**src/rtl/dm_store_queue.sv**
```systemverilog
// dm_store_queue: posted-write store queue between the MEM stage and data memory.
// Holds up to DEPTH lane-aligned, byte-enabled stores in FIFO order, drains
// them over a req/ack handshake, flags loads that hit a pending store word and
// offers a sync/drain handshake for syscall/eret/exception boundaries.
// Optional macro STQ_MERGE_EN: a store to the youngest entry's word merges
// into it (only when that entry is not the head being presented to memory).
module dm_store_queue #(
  parameter int DEPTH = 4,
  parameter int CW    = 3
) (
  input  logic          clk,
  input  logic          reset,
  input  logic          st_valid,
  input  logic [31:0]   st_addr,
  input  logic [3:0]    st_byteen,
  input  logic [31:0]   st_wdata,
  output logic          st_ready,
  input  logic          ld_valid,
  input  logic [31:0]   ld_addr,
  output logic          ld_hazard,
  input  logic          sync_req,
  output logic          sync_done,
  output logic          dm_req,
  output logic [31:0]   dm_addr,
  output logic [3:0]    dm_byteen,
  output logic [31:0]   dm_wdata,
  input  logic          dm_ack,
  output logic [CW-1:0] count
);

  localparam int PW = $clog2(DEPTH);

  // Entry payload (not reset: an entry is only meaningful while its valid is set)
  logic [29:0]      addr_q [DEPTH];
  logic [3:0]       be_q   [DEPTH];
  logic [31:0]      data_q [DEPTH];

  // Control state
  logic [DEPTH-1:0] vld_q, vld_d;
  logic [PW-1:0]    head_q, head_d;
  logic [PW-1:0]    tail_q, tail_d;
  logic [CW-1:0]    count_q, count_d;

  logic full;
  logic merge_hit;
  logic push;
  logic do_alloc;
  logic pop;
  logic addr_hit;

  // Byte offsets are irrelevant: everything is tracked per 32-bit word.
  logic unused_addr_bits;
  assign unused_addr_bits = ^{st_addr[1:0], ld_addr[1:0]};

  assign full = (count_q == CW'(DEPTH));

`ifdef STQ_MERGE_EN
  logic [PW-1:0] young;
  logic          do_merge;
  assign young = tail_q - PW'(1);
  // Youngest entry is only mergeable when it is not the head (count >= 2).
  assign merge_hit = st_valid && (st_byteen != 4'b0000) && (count_q >= CW'(2)) &&
                     (addr_q[young] == st_addr[31:2]);
  assign do_merge  = push && merge_hit;
`else
  assign merge_hit = 1'b0;
`endif

  // No same-cycle bypass: a full queue refuses even if a pop happens now.
  assign st_ready  = (!full || merge_hit) && !sync_req;
  assign push      = st_valid && st_ready && (st_byteen != 4'b0000);
  assign do_alloc  = push && !merge_hit;
  assign dm_req    = (count_q != '0);
  assign pop       = dm_req && dm_ack;

  assign dm_addr   = {addr_q[head_q], 2'b00};
  assign dm_byteen = be_q[head_q];
  assign dm_wdata  = data_q[head_q];
  assign sync_done = (count_q == '0);
  assign count     = count_q;

  // Load hazard: compare the load word against every pending (registered) entry.
  always_comb begin
    addr_hit = 1'b0;
    for (int i = 0; i < DEPTH; i++) begin
      if (vld_q[i] && (addr_q[i] == ld_addr[31:2])) addr_hit = 1'b1;
    end
  end
  assign ld_hazard = ld_valid && addr_hit;

  // Next-state for pointers, valids and count from pop/allocate events.
  always_comb begin
    head_d  = head_q;
    tail_d  = tail_q;
    vld_d   = vld_q;
    count_d = count_q + {{(CW-1){1'b0}}, do_alloc} - {{(CW-1){1'b0}}, pop};
    if (pop) begin
      vld_d[head_q] = 1'b0;
      head_d        = head_q + PW'(1);
    end
    if (do_alloc) begin
      vld_d[tail_q] = 1'b1;
      tail_d        = tail_q + PW'(1);
    end
  end

  // Control registers; reset discards all pending entries and ignores dm_ack.
  always_ff @(posedge clk) begin
    if (reset) begin
      head_q  <= '0;
      tail_q  <= '0;
      vld_q   <= '0;
      count_q <= '0;
    end else begin
      head_q  <= head_d;
      tail_q  <= tail_d;
      vld_q   <= vld_d;
      count_q <= count_d;
    end
  end

  // Entry payload writes: allocate at tail, or merge lanes into the youngest entry.
  always_ff @(posedge clk) begin
    if (do_alloc) begin
      addr_q[tail_q] <= st_addr[31:2];
      be_q[tail_q]   <= st_byteen;
      data_q[tail_q] <= st_wdata;
    end
`ifdef STQ_MERGE_EN
    if (do_merge) begin
      be_q[young] <= be_q[young] | st_byteen;
      for (int b = 0; b < 4; b++) begin
        if (st_byteen[b]) data_q[young][8*b +: 8] <= st_wdata[8*b +: 8];
      end
    end
`endif
  end

endmodule

```
**config.mk**
```make
export PLATFORM = ihp-sg13g2
export DESIGN_NAME = dm_store_queue
export DESIGN_NICKNAME = d
export VERILOG_FILES = /design/src/rtl/dm_store_queue.sv
export SDC_FILE = /design/constraint.sdc
export NUM_CORES = 1
export LEC_CHECK = 0
export ABC_AREA = 1
export ABC_CLOCK_PERIOD_IN_PS = 1500
export BUFFER_PORTS_ARGS = -buffer_cell sg13g2_buf_2
export CORE_ASPECT_RATIO = 1.4
export CORE_MARGIN = 24
export CORE_UTILIZATION = 40
export DETAILED_ROUTE_END_ITERATION = 10
export MAX_ROUTING_LAYER = Metal4
export PLACE_DENSITY = 0.57
export RECOVER_POWER = 100
export SLEW_MARGIN = 20
export SYNTH_ARGS = -nofsm -noshare
export SYNTH_HDL_FRONTEND = slang
export SYNTH_SLANG_ARGS = --single-unit
```
**constraint.sdc**
```tcl
create_clock -name clk -period 1.5 [get_ports clk]
set_input_delay 0.225 -clock clk [delete_from_list [all_inputs] [get_ports clk]]
set_output_delay 0.225 -clock clk [all_outputs]
set_load 0.05 [all_outputs]
```
Word level (Yosys, flattened, before mapping)
Memory sizes are Yosys's and may differ from the RTL's. A register that Yosys moved wholly into a read port is not among the register bits.
Cells that the tools add are included.

storage, ports and cells
  memories = 3
  flip-flop bits (word level) = 11
  RAM bits = 264
  input bits = 106

memory list
  name    depth  width  rd ports  clocked after memory_dff  wr ports  line  RTL
  data_q  4      32     1         1                         1         36    logic [31:0] data_q [DEPTH];
  addr_q  4      30     5         1                         1         34    logic [29:0] addr_q [DEPTH];
  be_q    4      4      1         1                         1         35    logic [3:0] be_q [DEPTH];

operators by class
  multiplexer cells = 18
  magnitude comparators = 4
  add/sub/neg operators = 4
  equal/unequal tests = 5
  reductions and logical operators = 16
  bitwise logic cells = 3

operator list
  cell                 number
  $eq 30x30->1         4
  $mux 2               6
  $logic_and 1x1->1    11
  $mux 1               8
  $mux 4               2
  $lt 2x3->1 const B   2
  $add 2x1->2 const B  2
  $and 4x4->4          1
  $demux 1 s2          2
  $ge 2x1->1 const B   2
  $not 4->4            1
  $or 4x4->4           1
  $reduce_bool 4->1    1
  $add 3x1->3          1
  $eq 3x3->1 const B   1
  $logic_not 3->1      1
  $reduce_bool 3->1    1
  $sub 3x1->3          1
  $logic_not 1->1      2

Longest topological paths before layout
Gate-level depths: netlist (run 1).

  depth after elaboration = 9
  depth in mapped cells = 11
  depth with buffers taken out = 10

Least setup slack after synthesis (run 1)
OpenSTA, ideal clock, no wires.

  path type = reg-to-reg
  from = reg count_q[1] (netlist: count[1])
  to = mem addr_q[1][7]
  library setup time = 123 ps
  period minus slack after synthesis = 1477 ps
  data required time = 1377 ps
  setup slack = 23 ps
  stages on the path, launching flop included = 12
  arrival = 1354 ps
  path through = dfrbpq_1 -> buf_8 -> nor3_2 -> nor2b_2 -> nand2_2 -> nor2_2 -> nand2_2 -> buf_4 -> buf_16 -> buf_8 -> nand2_2 -> o21ai_1

on the way
  word-level cells in the longest chain between the ends = 7

ends and longest elaborated chain
  element                         line  RTL
  start: declaration              42    logic [CW-1:0] count_q, count_d;
  start signal: assignment        118   count_q <= count_d;
  $eq 3x3->1                      55    assign full = (count_q == CW'(DEPTH));
  $logic_not 1->1                 70    assign st_ready = (!full || merge_hit) && !sync_req;
  $logic_and 1x1->1               70
  net st_ready                    17    output logic st_ready,
  $logic_and 1x1->1 (2 in a row)  71    assign push = st_valid && st_ready && (st_byteen != 4'b0000);
  $mux 1                          124   if (do_alloc) begin
  $mux 1 (implied by the code)    125   addr_q[tail_q] <= st_addr[31:2];
  end: declaration                34

The timed path passes the listed nets, and every way through them passes these cells.

==> summary.txt, run 1 <==
Global route
  • All-Layer GR Usage: 0.126
  • Pin count of the biggest net entering global routing: 9
  • Initial antenna violation count: 0
  • GRT overflow: 0
  • First-pass GRT wire length: 96.9 mm
  • Vias in the first global route: 13,400

Timing
  • Final hold violation count: 0
  • Max-fanout violation count: 0
  • Clock Skew: 0.0107 ns
  • Slew HR: 0.908
  • Setup_tns: 0 ns
  • Max Slew Vio Count: 0
  • Worst slew pin tran: 0.230 ns
  • Setup violations, final: 0
  • Fmax: 667 MHz
  • Minimum clock period: 1.50 ns
  • Tcrit/Tclk final: 0.999
  • RSZ-0062 raised after global routing: true

Die
  • Core Footprint: 0.0646 mm^2
  • Chip width: 265 um
  • Die H: 352 um
  • Ports: 181
  • Cell row count: 79
  • Tap cells: 0
  • Initial Util: 0.407
  • Die ar.: 0.0931 mm^2

Clock network
  • CTS tree: built
  • Max clock buf depth: 3
  • Root buf cell: buf_16
  • Maximum level of the CTS H-tree: 3
  • Clock Latency Late Sink: 0.27 ns
  • CTS sink count: 277
  • Worst-path clk slew: 0.02 ns
  • Cts hold-fix bufs: 0
  • TritonCTS Buffers: 44

Worst setup path
  • Crit Path Max Fanout: 3
  • CP endpoint kind: output pin
  • Critical Path AT: 1.27 ns
  • Critical path's slowest cell: dfrbpq_1
  • Crit Path Class: flip-flop to output pin
  • Most used cell, CP: nand2_1
  • Worst EP required: 1.27 ns
  • Critical-path cell list: xnor2_1, nand2_1, nor2_1, nand2_1, nor2_2, nand2_1, nand2_1, nor2_2, nor2b_2, buf_8
  • CP max stage delay: 0.22 ns
  • Crit start category: flip-flop

Logic synthesis
  • Synth top area cells: dfrbpq_1 (52%), nand2_1 (13%), o21ai_1 (9.5%)
  • Synth Register Bits: 277
  • Seq/Total Area, Yosys: 0.516
  • Post-synthesis cell count: 1,735
  • Synthesized area: 0.0263 mm^2
  • Yosys top cell area share: 0.516
  • Mean post-synth cell area: 15.2 um^2
  • Synth warnings: 1
  • Yosys cell types: 27
  • Post-synth top area cell: dfrbpq_1

Routing
  • Routed wire length per instance: 28.1 um
  • Final ANT Viol Nets: 0
  • Vias per inst: 5.75
  • Detailed Route Iter0 Violations: 869
  • DRT Wirelength: 66.0 mm
  • Routed wl Metal3: 28.9 mm
  • TritonRoute pass-1 iters: 5
  • Vias after detailed routing: 13,500
  • Metal4 Routed Length: 4.16 mm
  • Metal2 WL: 33.0 mm
  • DR DRC count: 0

Cells and area
  • Commonest non-fill, non-tap cells in the layout: nand2_1 (457), tiehi (277), o21ai_1 (276)
  • Ratio of cells with drive above 1 in the final layout: 0.180
  • Commonest non-fill, non-tap cell in the layout: nand2_1
  • Area delta synth->final: 27.8%
  • Layout Cells excl Fill: 2,350
  • Filler Cells Inserted: 3,828
  • Final instance area: 0.0336 mm^2
  • # diodes: 0
  • Layout Nets: 2,452

Place
  • IO Port Bufs: 174
  • Placed insts: 2,289
  • RePlAce Congestion: 0.682
  • Placed cell areas: 0.0302 mm^2
  • Hpwl dp: 53.1 mm

Pwr
  • Power per Cell Area: 912 mW/mm^2
  • Peak supply drop: 23.2 mV
  • Leakage Power: 2.12 uW

Min path
  • Hold Path Class: input port to flip-flop

Run status
  • Status: completed

Flow run
  • Max_cap viols: 0
## registers in the layout, indices dropped and copies added, names as in the netlist, named ones only
register  flops
head_q        2
count         3
tail_q        2
data_q      128
be_q         16
addr_q      120
vld_q         4
## cell type report
cell class	count	area (um^2)	share of cell area
Tie cell	279	2020	0.0602
Clock buffer	50	2250	0.0668
Multi-Input combinational cell	1151	10100	0.301
Sequential cell	277	13700	0.407
Inverter	194	1070	0.0317
Timing Repair Buffer	399	4480	0.133
## metal layers
metal / part of all wire / vias to the layer above / GRT usage
Metal5: 0 / - / -
Metal4: 0.063 / 0 / 0.00718
Metal3: 0.44 / 477 / 0.143
Metal2: 0.50 / 6097 / 0.225
Metal1: - / 6934 / -
## critical path, delay by kind of cell (launching register included)
family / cells / cell delay [ns]
and+or+nand+nor: 8 / 0.51
DFF: 1 / 0.22
xor gates and xnor gates: 1 / 0.18
buffers and inverters: 1 / 0.10
## stage by stage
stage          hold slack, ns  worst slack (ns)   util  total power (uW)
2_1_floorplan           0.267            0.0233      -             19300
3_3_place_gp            0.277            0.0329  0.466             22200
3_5_place_dp            0.282           -0.0195  0.467             22300
4_1_cts                0.0788           -0.0375  0.509             30000
5_1_grt                0.0788           -0.0934  0.520             32000
6_report                0.114           0.00183  0.520             30700
## synth_stat cells
| master | number |
|---|---|
| a21oi_1 | 139 |
| a21oi_2 | 1 |
| a22oi_1 | 147 |
| and3_1 | 1 |
| buf_1 | 48 |
| buf_16 | 14 |
| buf_2 | 15 |
| buf_4 | 29 |
| buf_8 | 5 |
| dfrbpq_1 | 277 |
| inv_1 | 192 |
| inv_2 | 2 |
| nand2_1 | 461 |
| nand2_2 | 17 |
| nand2b_1 | 4 |
| nand3_1 | 7 |
| nor2_1 | 46 |
| nor2_2 | 1 |
| nor2b_1 | 4 |
| nor2b_2 | 1 |
| nor3_1 | 11 |
| nor3_2 | 1 |
| o21ai_1 | 276 |
| tiehi | 1 |
| tielo | 1 |
| xnor2_1 | 14 |
| xor2_1 | 20 |
## report_power, final
| group | switching [uW] | total, uW | internal [uW] |
|---|---|---|---|
| Combinational | 5350 | 8900 | 3550 |
| Sequential | 1420 | 14700 | 13200 |
| Clock | 2290 | 7090 | 4800 |
## final timing paths
check	from	end	slack [ns]	depth (start not counted)
hold / removal	reset	count[0]	0.11	2
setup / recovery	addr_q[3][19]	ld_hazard	0.002	10
setup reg to reg	count[1]	data_q[2][24]	0.06	11
hold reg to reg	be_q[3][0]	be_q[3][0]	0.29	2
## cells by family after synthesis
kind of cell / share of synthesized area
AO/OA/AOI/OAI: 0.204
flip-flops: 0.516
other: 0.000551
XOR/XNOR: 0.0187
buffers and inverters: 0.103
AND/OR/NAND/NOR: 0.158
## timing repair
item | CTS | global route
endpoints found under the setup margin | 59 | 132
pin swaps | 23 | 45
setup buffers | 4 | 7
gates resized for setup | 109 | 158
Power figures use the tool's default switching activity.
==> run 2, diff against run 1 <==
--- a/config.mk
+++ b/config.mk
@@ -6,5 +6,4 @@
 export NUM_CORES = 1
 export LEC_CHECK = 0
-export ABC_AREA = 1
 export ABC_CLOCK_PERIOD_IN_PS = 1500
 export BUFFER_PORTS_ARGS = -buffer_cell sg13g2_buf_2
@@ -14,5 +13,5 @@
 export DETAILED_ROUTE_END_ITERATION = 10
 export MAX_ROUTING_LAYER = Metal4
-export PLACE_DENSITY = 0.57
+export PLACE_DENSITY = 0.58
 export RECOVER_POWER = 100
 export SLEW_MARGIN = 20
==> constraint.sdc (replaced) <==
create_clock -name clk -period 1.5 [get_ports clk]
set_input_delay 0 -clock clk [delete_from_list [all_inputs] [get_ports clk]]
set_output_delay 0 -clock clk [all_outputs]
set_load 0.05 [all_outputs]
==> summary.txt, run 2 <==
Routing
  • TritonRoute pass-1 iters: 4
  • Metal4 Routed Length: 1.02 mm
  • Routed wire length per instance: 35.0 um
  • Metal2 WL: 29.0 mm
  • DR DRC count: 0
  • Final ANT Viol Nets: 0
  • Vias after detailed routing: 8,347
  • Detailed Route Iter0 Violations: 334
  • Routed wl Metal3: 21.7 mm
  • DRT Wirelength: 51.7 mm
  • Vias per inst: 5.66

Timing
  • Clock Skew: 0.00496 ns
  • Tcrit/Tclk final: 0.991
  • Max Slew Vio Count: 0
  • Setup violations, final: 0
  • RSZ-0062 raised after global routing: true
  • Slew HR: 0.873
  • Final hold violation count: 0
  • Fmax: 672 MHz
  • Worst slew pin tran: 0.317 ns
  • Minimum clock period: 1.49 ns
  • Max-fanout violation count: 0

Logic synthesis
  • Yosys top cell area share: 0.552
  • Top-count cell post-synth: dfrbpq_1
  • Mean post-synth cell area: 27.8 um^2
  • Seq/Total Area, Yosys: 0.552
  • Post-synth top area cell: dfrbpq_1
  • Post-synthesis mux area share: 0.298
  • Synth Register Bits: 277
  • Largest family of logic cells by synthesized area: multiplexers
  • Post-synthesis cell count: 885
  • Synth top area cells: dfrbpq_1 (55%), mux2_1 (20%), mux4_1 (10%)
  • Synthesized area: 0.0246 mm^2
  • Top cells by count, synth: dfrbpq_1 (277), mux2_1 (265), xnor2_1 (123)
  • Top FF cell, synth: dfrbpq_1
  • Xor/xnor share of the synthesized area: 0.0726
  • Yosys cell types: 32
  • Simple-Gate Fraction of Synth Area: 0.0286
  • Synth warnings: 1
  • Complex-gate fraction of the synthesized area: 0.00789

Worst setup path
  • CP endpoint kind: flip-flop
  • Critical Path AT: 1.63 ns
  • Crit path from: st_byteen[0]
  • CP endpoint: data_q[0][8]
  • Reg-to-reg setup timing slack: 0.03 ns
  • Crit Path Max Fanout: 8
  • Crit Reg-Reg Endpoint: addr_q[3][9]
  • Reg2reg path depth: 7
  • Worst r2r src: count[0]
  • Worst EP required: 1.64 ns
  • Crit Path Class: input port to flip-flop
  • Crit start category: input port

Die
  • Die ar.: 0.0879 mm^2
  • Tap cells: 0
  • Ports: 181
  • Cell row count: 76
  • Initial Util: 0.409
  • Die H: 341 um
  • Core Footprint: 0.0601 mm^2
  • Chip width: 258 um

Global route
  • GRT overflow: 0
  • Initial antenna violation count: 0
  • Metal4 Usage GRT: 0
  • Metal2 usage: 0.201
  • First-pass GRT wire length: 75.8 mm
  • All-Layer GR Usage: 0.107
  • GR Metal3 Demand/Resource: 0.118
  • Gr busiest metal: Metal2
  • Pin count of the biggest net entering global routing: 9
  • Vias in the first global route: 9,410

Clock network
  • Max clock buf depth: 3
  • Maximum level of the CTS H-tree: 3
  • CTS sink count: 277
  • CTS tree: built
  • Clock Latency Late Sink: 0.27 ns
  • Worst-path clk slew: 0.02 ns
  • Root buf cell: buf_16
  • TritonCTS Buffers: 44

Cells and area
  • Commonest non-fill, non-tap cell in the layout: tiehi
  • Max FFs per register: 128
  • Layout Cells excl Fill: 1,476
  • Largest registers: data_q: 128 flops, addr_q: 120 flops, be_q: 16 flops
  • Area delta synth->final: 27.0%
  • Ratio of cells with drive above 1 in the final layout: 0.154
  • Commonest non-fill, non-tap cells in the layout: tiehi (277), dfrbpq_1 (274), mux2_1 (265)
  • Final instance area: 0.0312 mm^2
  • Layout Nets: 1,578
  • Filler Cells Inserted: 3,184
  • # diodes: 0
  • Final core occ: 0.520
  • Reg with most FFs: data_q

Flow run
  • Max_cap viols: 0

Pwr
  • Switching part of the total: 0.207
  • NetSw: 4820 uW
  • Int Power: 18,400 uW
  • Leakage Power: 2.04 uW
  • Peak supply drop: 9.34 mV
  • Pwr Total: 23,300 uW
  • Clock power share: 0.305
  • Power per Cell Area: 744 mW/mm^2
  • Comb pwr share: 0.155
  • Seq pwr share: 0.540

Place
  • IO Port Bufs: 174
  • Placed insts: 1,356
  • RePlAce Congestion: 0.607
  • Hpwl dp: 41.0 mm
  • Placed cell areas: 0.0279 mm^2

Min path
  • Hold Path Class: input port to flip-flop

Run status
  • Status: completed
==> run 2: logic make-up after synthesis <==
family / Yosys count
AOI/OAI and AO/OA: 20
xor gates and xnor gates: 123
buffers and inverters: 64
DFF: 277
muxes: 331
other: 2
and+or+nand+nor: 68
==> run 2: power groups by stage <==
stage	sequential, uW	combinational (uW)	clock, uW
final	12600	3610	7100
after global routing	12700	3890	7450
after CTS	12600	3740	7180
after detailed placement	12600	3600	0
after global placement	12600	3580	0
after floorplan	12400	2640	0
==> run 2: how the worst min path moves through the flow <==
| stage | cells after the start | start | to |
|---|---|---|---|
| after floorplan | 1 | reset | flip-flop |
| after global placement | 2 | reset | tail_q[1] |
| after global routing | 4 | dm_ack | count[2] |
| final | 5 | sync_req | count[0] |
| after CTS | 5 | sync_req | count[0] |
| after detailed placement | 2 | reset | tail_q[1] |
==> run 2: area by class of cell <==
class                   instances  area (um^2)  share of cell area
inverters                       7         38.1             0.00122
flip-flops and latches        277        13600               0.434
clock buffers                  50         2250              0.0719
tie cells                     279         2020              0.0648
multi-input cells             542        10000               0.321
repair buffers                321         3310               0.106
==> run 2: metrics by stage <==
step	setup TNS [ns]	setup WS, ns	hold WS (ns)
after CTS	-0.0284	-0.0284	0.0365
after global placement	0	0.0736	0.189
after detailed placement	0	0.0392	0.185
final	0	0.0128	0.0740
after floorplan	-0.0421	-0.00288	0.0527
after global routing	-7.50	-0.0764	0.0677
==> run 2: worst max-delay path: stages <==
cell and delay [ns]:
dlygate4sd3_1 0.34, buf_1 0.14, nor4_1 0.09, nor2b_2 0.06, buf_1 0.13, nand2_2 0.11, nor3_2 0.17, buf_1 0.13
buf_8 0.10, buf_2 0.16, mux2_1 0.19
==> run 2: per-layer routing <==
metal / share of wire / up-vias
Metal2: 0.56 / 3804
Metal1: - / 4455
Metal5: 0 / -
Metal3: 0.42 / 88
Metal4: 0.020 / 0
==> run 2: what timing repair did <==
item	CTS	global route
endpoints found under the setup margin	1	113
pin swaps	10	13
gates resized for setup	7	6
hold endpoints to repair	269	0
setup buffers	1	2
hold buffers	67	0
==> run 3, diff against run 2 <==
- ABC_CLOCK_PERIOD_IN_PS: 1500 -> 1910
- GPL_ROUTABILITY_DRIVEN: not set -> 1
- clock period: 1.5 -> 1.91 ns (I/O delays scaled with it)
==> summary.txt, run 3 (synthesis gave the netlist of run 2 again) <==
Global route
  • Vias in the first global route: 9,421
  • All-Layer GR Usage: 0.107
  • First-pass GRT wire length: 75.6 mm
  • GRT overflow: 0
  • Initial antenna violation count: 0
  • Pin count of the biggest net entering global routing: 9

Timing
  • Max-fanout violation count: 0
  • Fmax: 577 MHz
  • Setup_tns: 0 ns
  • Max Slew Vio Count: 0
  • Clock Skew: 0.00752 ns
  • Final hold violation count: 0
  • Minimum clock period: 1.73 ns
  • Tcrit/Tclk final: 0.907
  • Worst slew pin tran: 0.473 ns
  • RSZ-0062 raised after global routing: false
  • Slew HR: 0.811
  • Setup violations, final: 0

Clock network
  • Max clock buf depth: 3
  • TritonCTS Buffers: 44
  • CTS tree: built
  • CTS sink count: 277
  • Root buf cell: buf_16
  • Clock Latency Late Sink: 0.26 ns
  • Post_cts resized: 0
  • Maximum level of the CTS H-tree: 3
  • Worst-path clk slew: 0.03 ns

Worst setup path
  • Worst r2r src: count[1]
  • Critical Path AT: 1.88 ns
  • CP endpoint kind: flip-flop
  • Crit Path Class: input port to flip-flop
  • Crit Path Max Fanout: 8
  • CP max stage delay: 0.36 ns
  • Critical-path cell list: dlygate4sd3_1, buf_2, nor4_1, nor2b_1, and2_1, nand3b_1, buf_1, buf_1, mux2_1
  • Buffer and inverter count on the worst path: 4
  • Critical path's slowest cell: dlygate4sd3_1
  • Crit path from: st_byteen[2]
  • Worst EP required: 2.05 ns
  • Most used cell, CP: buf_1
  • Crit start category: input port
  • CP delay by family, top: buffers and inverters

Routing
  • Routed wire length per instance: 35.5 um
  • TritonRoute pass-1 iters: 4
  • Final ANT Viol Nets: 0
  • Detailed Route Iter0 Violations: 280
  • Vias per inst: 5.67
  • DR DRC count: 0
  • Vias after detailed routing: 8,317
  • DRT Wirelength: 52.0 mm

Cells and area
  • Layout Cells excl Fill: 1,468
  • Ratio of cells with drive above 1 in the final layout: 0.126
  • Reg with most FFs: data_q
  • Largest registers: data_q: 128 flops, addr_q: 120 flops, be_q: 16 flops
  • Max FFs per register: 128
  • Area delta synth->final: 26.1%
  • Layout Nets: 1,570
  • # diodes: 0
  • Commonest non-fill, non-tap cells in the layout: dfrbpq_1 (277), tiehi (277), mux2_1 (265)

Pwr
  • Peak supply drop: 8.69 mV
  • Leakage Power: 2.04 uW
  • Power per Cell Area: 590 mW/mm^2

Place
  • Hpwl dp: 40.9 mm
  • RePlAce Congestion: 0.648
  • Placed insts: 1,351
  • IO Port Bufs: 174

Min path
  • Hold_sp: dm_ack
  • Hold Path Class: input port to flip-flop

Die
  • Chip width: 258 um
  • Die H: 341 um
  • Cell row count: 76
  • Core Footprint: 0.0601 mm^2
  • Initial Util: 0.409
  • Tap cells: 0
  • Die ar.: 0.0879 mm^2
  • Ports: 181

Flow run
  • Max_cap viols: 0

Run status
  • Status: completed
run 3: changes by cell type in the layout (fill, tap and decap cells not counted), sizes merged:
cell  change
buf       -8
run 3: path summary, 6_finish.rpt:
kind,cells after the start,end,slack (ns)
setup / recovery,9,data_q[1][28],0.18
hold / removal,4,flip-flop,0.06
setup reg to reg,7,data_q[1][28],0.33
hold reg to reg,1,data_q[1][0],0.31
run 3: cell type report:
cell class / count / area [um^2]
clock buffer: 50 / 2250
fill: 3210 / 29100
inverter: 7 / 38.1
multi-input combinational: 542 / 10000
sequential: 277 / 13600
tie: 279 / 2020
timing repair buffer: 313 / 3140
run 3: power breakdown:
part / switching [uW] / total [uW] / internal [uW]
clock: 1840 / 5610 / 3770
combinational: 1460 / 2820 / 1360
sequential: 516 / 9860 / 9340
run 3: timing repair:
item,in CTS,in global routing
hold buffers,67,0
setup buffers,0,0
endpoints found under the hold margin,269,0
run 3: tightest hold or removal path, stage by stage:
cell and delay (ns):
buf_2 0.08, nand2_1 0.08, nand2_1 0.07, a21oi_1 0.06
run 3: routing by layer:
metal   part of all wire  wire length [um]  up-vias  global-route usage
Metal5                 0                 0        -                   -
Metal3              0.42             21700       76               0.117
Metal2              0.56             29400     3799               0.202
Metal4             0.019               976        0            0.000730
Metal1                 -                 -     4442                   -
run 3: through the flow:
stage               hold WS (ns)  power [uW]  utilization  instance area [um^2]  worst slack (ns)
floorplan                 0.0527       11800            -                 26600             0.295
global placement           0.178       12700        0.463                 27800             0.377
detailed placement         0.180       12800        0.463                 27800             0.367
CTS                       0.0245       18500        0.518                 31100             0.195
global route              0.0629       18900        0.516                 31000            0.0440
finish                    0.0636       18300        0.516                 31000             0.178
